--- src/rtl/au_operand_seq_pkg.sv ---
// Shared state, mode and width definitions for the AU operand sequencer.
package au_operand_seq_pkg;

    localparam int AU_WIDTH = 4;

    typedef enum logic [1:0] {
        ST_LOAD_A = 2'd0,
        ST_LOAD_B = 2'd1,
        ST_EMIT0  = 2'd2,
        ST_EMIT1  = 2'd3
    } state_t;

    typedef enum logic [1:0] {
        MODE_AB = 2'd0,
        MODE_BA = 2'd1,
        MODE_A  = 2'd2,
        MODE_B  = 2'd3
    } mode_t;

    // Modes that lead with operand B drive the mux select high on the first beat.
    function automatic logic first_sel(input mode_t mode);
        return (mode == MODE_BA) || (mode == MODE_B);
    endfunction

    function automatic logic is_two_beat(input mode_t mode);
        return (mode == MODE_AB) || (mode == MODE_BA);
    endfunction

endpackage

--- src/rtl/au_operand_seq.sv ---
// Operand sequencer: collects A and B over a shared handshake bus, then drives
// the 2:1 operand mux select to emit one or two result beats per operation.
module au_operand_seq
    import au_operand_seq_pkg::*;
#(
    parameter int WIDTH = AU_WIDTH
) (
    input  logic             clk,
    input  logic             rst,
    input  logic             abort,
    input  logic [WIDTH-1:0] in_data,
    input  logic [1:0]       in_mode,
    input  logic             in_valid,
    output logic             in_ready,
    output logic [WIDTH-1:0] a_out,
    output logic [WIDTH-1:0] b_out,
    output logic             sel,
    output logic             res_valid,
    output logic             res_last,
    input  logic             res_ready,
    output logic [7:0]       op_count
);

    state_t           state;
    state_t           state_next;
    mode_t            mode;
    mode_t            mode_next;
    logic [WIDTH-1:0] a_next;
    logic [WIDTH-1:0] b_next;
    logic             sel_next;
    logic [7:0]       count_next;

    // Handshake outputs come from state alone so no input reaches them combinationally.
    assign in_ready  = (state == ST_LOAD_A) || (state == ST_LOAD_B);
    assign res_valid = (state == ST_EMIT0) || (state == ST_EMIT1);
    assign res_last  = (state == ST_EMIT1) || ((state == ST_EMIT0) && !is_two_beat(mode));

    always_ff @(posedge clk or posedge rst) begin
        if (rst) begin
            state <= ST_LOAD_A;
        end else begin
            state <= state_next;
        end
    end

    always_ff @(posedge clk or posedge rst) begin
        if (rst) begin
            mode     <= MODE_AB;
            a_out    <= '0;
            b_out    <= '0;
            sel      <= 1'b0;
            op_count <= 8'd0;
        end else begin
            mode     <= mode_next;
            a_out    <= a_next;
            b_out    <= b_next;
            sel      <= sel_next;
            op_count <= count_next;
        end
    end

    // Abort wins over everything and also swallows any beat offered alongside it.
    always_comb begin
        state_next = state;
        mode_next  = mode;
        a_next     = a_out;
        b_next     = b_out;
        sel_next   = sel;
        count_next = op_count;
        if (abort) begin
            state_next = ST_LOAD_A;
            a_next     = '0;
            b_next     = '0;
            sel_next   = 1'b0;
        end else begin
            case (state)
                ST_LOAD_A: begin
                    if (in_valid) begin
                        a_next     = in_data;
                        mode_next  = mode_t'(in_mode);
                        state_next = ST_LOAD_B;
                    end
                end
                ST_LOAD_B: begin
                    if (in_valid) begin
                        b_next     = in_data;
                        sel_next   = first_sel(mode);
                        state_next = ST_EMIT0;
                    end
                end
                ST_EMIT0: begin
                    if (res_ready) begin
                        if (is_two_beat(mode)) begin
                            state_next = ST_EMIT1;
                            sel_next   = ~sel;
                        end else begin
                            state_next = ST_LOAD_A;
                            count_next = op_count + 8'd1;
                        end
                    end
                end
                ST_EMIT1: begin
                    if (res_ready) begin
                        state_next = ST_LOAD_A;
                        count_next = op_count + 8'd1;
                    end
                end
                default: state_next = ST_LOAD_A;
            endcase
        end
    end

endmodule

--- config.mk ---
export PLATFORM = ihp-sg13g2
export DESIGN_NAME = au_operand_seq
export DESIGN_NICKNAME = d
export VERILOG_FILES = /design/src/rtl/au_operand_seq_pkg.sv /design/src/rtl/au_operand_seq.sv
export SDC_FILE = /design/constraint.sdc
export NUM_CORES = 1
export LEC_CHECK = 0
export ABC_AREA = 1
export ABC_CLOCK_PERIOD_IN_PS = 900
export BUFFER_PORTS_ARGS = -buffer_cell sg13g2_buf_1
export CORE_AREA = 24 24 87 90
export DETAILED_ROUTE_END_ITERATION = 16
export DIE_AREA = 0 0 111 114
export GPL_TIMING_DRIVEN = 0
export PLACE_DENSITY_LB_ADDON = 0.15
export RECOVER_POWER = 25
export SYNTH_ARGS = -nofsm -noshare
export SYNTH_HDL_FRONTEND = slang
export SYNTH_SLANG_ARGS = --single-unit
--- constraint.sdc ---
create_clock -name clk -period 0.9 [get_ports clk]
set_input_delay 0.045 -clock clk [delete_from_list [all_inputs] [get_ports clk]]
set_output_delay 0.045 -clock clk [all_outputs]
set_load 0.05 [all_outputs]
Word-level counts from Yosys, hierarchy flattened. Index checks and enable logic that the tools add are counted.

Flip-flop bits (word level): 21. Latch bits: 0. Bits in writable memories: 0. ROM bits: 0. Output and inout port bits: 20. Memories: 0.

Add/sub/neg operators: 1. Multipliers: 0. Divide/modulo/power cells: 0. Magnitude comparators: 0. Equality and inequality tests: 13. Shifts and indexed selects: 0. Multiplexer cells: 21. Bitwise logic cells: 2. Reductions and logical operators: 20.

Operator list (number): 2-to-1 mux 8 bit (3); 2-to-1 mux 4 bit (5); one-hot mux 8 bit (2 select lines) (1); 2-to-1 mux 2 bit (6); != test 3 bit, second input constant (4); adder 8 x 1 -> 8 bit, second input constant (1); one-hot mux 2 bit (4 select lines) (1); AND reduction 4 bit (2); nonzero test 2 bit (4); equality test 2 bit, second input constant (3); != test 2 bit, second input constant (3); logical OR 1 bit (5); AND reduction 5 bit (1); equality test 2 x 1 -> 1 bit, second input constant (2); zero test 2 bit (2); 2-to-1 mux 1 bit (4); AND reduction 2 bit (2); != test 3 x 2 -> 1 bit, second input constant (1); AND reduction 3 bit (1); nonzero test 3 bit (1); NOT 1 bit (2); one-hot mux 1 bit (2 select lines) (1); logical AND 1 bit (1); zero test 1 bit (1).

Depth between registers and ports, before layout.
Word-level depth: 6. Mapped depth: 7. Gate-level depth less buffers: 7.

Least setup slack after synthesis. Ideal clock, no wire load.

Path type: register to register. Start point: register state[1]. End point: register sel. Arrival time: 993 ps. Data required time: 779 ps. Path slack: -214 ps. Cell stages (with the launch flop): 7. Buffers on the path: 0. Period minus slack after synthesis: 1114 ps. Path through: dfrbpq_1 inv_2 nand2_2 nand3_1 nand3_1 nand2_1 nor2_1.

Longest elaborated chain between the ends: 3. Elaborated cells on any way between the ends: 9.

RTL lines: start, declared (line au_operand_seq.sv:24) `state_t state;`; start signal, assigned (line au_operand_seq.sv:42) `state <= state_next;`; equality test 2 bit / equality test 2 x 1 -> 1 bit (equally long branches) (line au_operand_seq.sv:76) `case (state)`; != test 3 x 2 -> 1 bit (no source line), or another cell as far along; AND reduction 4 bit (no source line) / 2-to-1 mux 1 bit (equally long branches); end signal, assigned (line au_operand_seq.sv:57) `sel <= sel_next;`; end, declared (line au_operand_seq.sv:17) `output logic sel,`.

Several ways; a longest one is shown, not always the timed one. A chain may end at the register's enable or synchronous reset.

Worst setup path after layout.
Start point: register op_count[0]. End point: register op_count[7].

Longest elaborated chain between the ends: 4. Elaborated cells on any way between the ends: 5.

RTL lines: start, declared (line au_operand_seq.sv:21) `output logic [7:0] op_count`; start signal, assigned (line au_operand_seq.sv:58) `op_count <= count_next;`; adder 8 x 1 -> 8 bit (*) (line au_operand_seq.sv:98, au_operand_seq.sv:105); 2-to-1 mux 8 bit (line au_operand_seq.sv:93) `if (is_two_beat(mode)) begin`; 2-to-1 mux 8 bit (line au_operand_seq.sv:92) `if (res_ready) begin`; one-hot mux 8 bit (2 select lines) (*) (line au_operand_seq.sv:76).

Mark *: on every way between the ends. The rest lies on a longest branch, timed or not. The select of a mux whose other input is x is not followed.

==> summary.md <==
| Metric | Value |
|---|---|
| DR vias | `886` |
| Critical path class | `flip-flop to flip-flop` |
| Setup crit start | `op_count[0]` |
| Post-synth cell types | `19` |
| CP arrival | `0.97 ns` |
| Leakage dissipation | `0.105 uW` |
| Worst path max stage delay | `about 0.21 ns` |
| YS warnings | `1` |
| Die Wd | `111 um` |
| FMAX | `1140 MHz` |
| WP buf/inv | `0` |
| Worst slew margin | `90.4%` |
| Levels on crit path | `5` |
| Input/output buffers | `30` |
| Skew final | `0.00568 ns` |
| Fin crit period | `0.876 ns` |
| FILL cells | `213` |
| WL final | `3720 um` |
| Die ar. | `12700 um^2` |
| Crit Path Max Fanout | `4` |
| First-pass GRT wire length | `5490 um` |
| Final #Nets | `around 180` |
| CTS tree | `done` |
| Starting density of the core | `46.0%` |
| Outcome | `completed` |
| Path depth of the worst reg2reg path | `5` |
| DRC Markers | `0` |
| Worst hold path class | `input port to flip-flop` |
| Cells after DPL | `139` |
| Gate Count Post-Synth | `104` |
| DRT Pass-1 Iters | `6` |
| Clock sink count | `21` |
| I/O pin count | `31` |
| Antenna Cells | `0` |
| Count of final setup violators | `0` |
| Latest clock arrival within the worst-skew pair | `~0.20 ns` |
| Final ANT Viol Nets | `0` |
| Post-Syn Area | `about 1800 um^2` |
| Area of the core | `3800 um^2` |
| Tcrit/Tclk final | `about 100%` |
| Sequential area share after synthesis | `58.8%` |
| H-tree Lvls | `2` |
| CP delay by family, top | `simple AND/OR/NAND/NOR gates` |
| Req. time, crit path | `0.99 ns` |
| CP endpoint kind | `flip-flop` |
| Grt ovf | `0` |
| CTS clock-pin slew for the worst setup and hold paths | `about 0.070 ns` |
| Largest net degree at the start of global routing | `9` |
| Syn avg cell area | `~17 um^2` |
| Gr usage total | `4.11%` |
| Wirelength per Cell | `22.4 um` |
| CP max-delay cell | `dfrbpq_2` |
| RSZ-0062 raised after global routing | `yes` |
| Pwr Density | `1190 nW/um^2` |
| Initial antenna violation count | `0` |
| Hold Fails Final Rpt | `0` |
| DRT iter0 DRCs | `48` |
| Non-Filler Instances | `166` |
| Hold path cells | `3` |
| Longest Clk Path Bufs | `2` |
| Final Cell Area | `2270 um^2` |
| Post-DR vias/cell | `5.34` |
| Clock Root Buffer | `buf_2` |
| Post-layout util | `between 50% and 60%` |
| Area growth syn-to-layout | `29.6%` |
| Row count | `16` |
| Share of layout cells above drive strength 1 | `15.1%` |
| Vias in the first global route | `837` |
| Mapped Nets | `between 100 and 150` |
| Slew of the pin with the lowest slew margin | `between 0.2 and 0.25 ns` |
| Peak supply drop | `6240 uV` |
| DIE HEIGHT | `114 um` |
| Critical path startpoint category | `flip-flop` |
| GP Congestion | `about 0.50` |
| N_taps | `0` |
| Cells along the critical path | `nand3_1 > nor3_2 > nand3_1 > nand2_1 > nand2_1` |
| Synthesis-stage register bit count | `21` |
| Slew Limit Fails | `0` |
| Worst R2R End | `op_count[7]` |
| MaxCap Viol Count | `0` |
| Final HPWL DP | `around 2700 um` |
| CP endpoint | `op_count[7]` |
| Max-fanout violation count | `0` |
| R2R Setup Slk | `0.02 ns` |
| Num CTS Buffers | `5` |
| Worst r2r src | `op_count[0]` |
| Placed Area | `2020 um^2` |
[synthesized netlist by cell type]
| library cell | n | share of area (%) |
|---|---|---|
| mux2_1 | 1 | 1.0 |
| xor2_1 | 1 | 0.83 |
| a21oi_2 | 1 | 0.83 |
| nor3_2 | 2 | 1.9 |
| nand3b_1 | 1 | 0.73 |
| nor2b_1 | 2 | 1.0 |
| o21ai_1 | 12 | 6.2 |
| nand2_1 | 14 | 5.8 |
| nor2_1 | 5 | 2.1 |
| inv_2 | 2 | 0.83 |
| nor2_2 | 1 | 0.62 |
| nand4_1 | 1 | 0.62 |
| dfrbpq_1 | 21 | 59 |
| nand2b_1 | 2 | 1.0 |
| a21oi_1 | 6 | 3.1 |
| xnor2_1 | 3 | 2.5 |
| nand2_2 | 2 | 1.2 |
| nand3_1 | 12 | 6.2 |
| inv_1 | 15 | 4.7 |
[power breakdown]
part	total (uW)	internal, uW	switching (uW)
combinational	756	232	524
sequential	1610	1520	83.6
clock	328	121	207
[worst min-delay path by stage]
stage	start	to	slack [ns]
2_1_floorplan	in_data[1]	a_out[1]	0.14
3_3_place_gp	in_mode[0]	mode[0]	0.22
3_5_place_dp	in_data[3]	a_out[3]	0.23
4_1_cts	in_data[2]	a_out[2]	0.007
5_1_grt	in_data[3]	a_out[3]	0.0005
6_report	in_data[2]	a_out[2]	0.009
[flip-flops by register name, indices dropped and copies added (netlist names)]
| register | flops |
|---|---|
| a_out | 4 |
| sel | 1 |
| state | 2 |
| b_out | 4 |
| mode | 2 |
| op_count | 8 |
[logic make-up (layout without fill, tap and decap cells)]
logic type      count (synthesis)  after routing  share of synthesized area (%)
xor+xnor                        4              4                           3.32
flops                          21             21                           58.8
mux                             1              1                           1.04
simple gates                   42             42                           21.2
compound gates                 19             19                           10.2
buf+inv                        17             79                           5.49
[metal layers]
layer	track usage (%)	wire (um)	up-vias	part of all wire, %
Metal2	11.0	2070	395	56
Metal1	-	-	477	-
Metal5	0	0	-	0
Metal4	0	57	0	1.5
Metal3	6.14	1590	14	43
[worst reg2reg max path: stages, from the launching register on]
cell and delay, ns:
dfrbpq_2 0.21, nand3_1 0.16, nor3_2 0.17, nand3_1 0.12, nand2_1 0.05, nand2_1 0.05
[final cells by class]
| class | instances | area (um^2) | area share (%) |
|---|---|---|---|
| flip-flops and latches | 21 | 1040 | 45.8 |
| multi-input cells | 66 | 630 | 27.7 |
| clock buffers | 5 | 45.4 | 2.00 |
| repair buffers | 54 | 437 | 19.3 |
| clock inverters | 3 | 16.3 | 0.719 |
| inverters | 17 | 102 | 4.48 |
[what timing repair did]
action | 4_1_cts | 5_1_grt
hold buffers | 0 | 1
resized for setup | 4 | 2
endpoints found under the setup margin | 8 | 12
setup buffers | 2 | 16
pin swaps | 2 | 7
endpoints found under the hold margin | 0 | 1
[placed cells by master, fill, tap and decap left out, types with 2 or more instances in the layout]
cell | netlist | final
a21oi_1 | 6 | 6
dfrbpq_2 | 0 | 6
nand2_2 | 2 | 3
o21ai_1 | 12 | 12
nor3_2 | 2 | 2
nor2_1 | 5 | 5
nand2_1 | 14 | 13
inv_1 | 15 | 17
xnor2_1 | 3 | 3
inv_2 | 2 | 2
nand3_1 | 12 | 12
nand2b_1 | 2 | 2
dfrbpq_1 | 21 | 15
buf_8 | 0 | 2
buf_2 | 0 | 7
nor2b_1 | 2 | 2
buf_1 | 0 | 49
[per-stage QoR]
stage	setup WS [ns]	TNS, ns	hold slack (ns)	power (uW)
floorplan	-0.0488	-0.139	0.144	2110
global placement	-0.0530	-0.161	0.219	2270
detailed placement	-0.0801	-0.372	0.228	2300
CTS	0.0106	0	0.00668	2630
global route	-0.0725	-0.383	0.000541	2830
finish	0.0236	0	0.00909	2690
No activity file was read; power rests on OpenSTA's default activity.
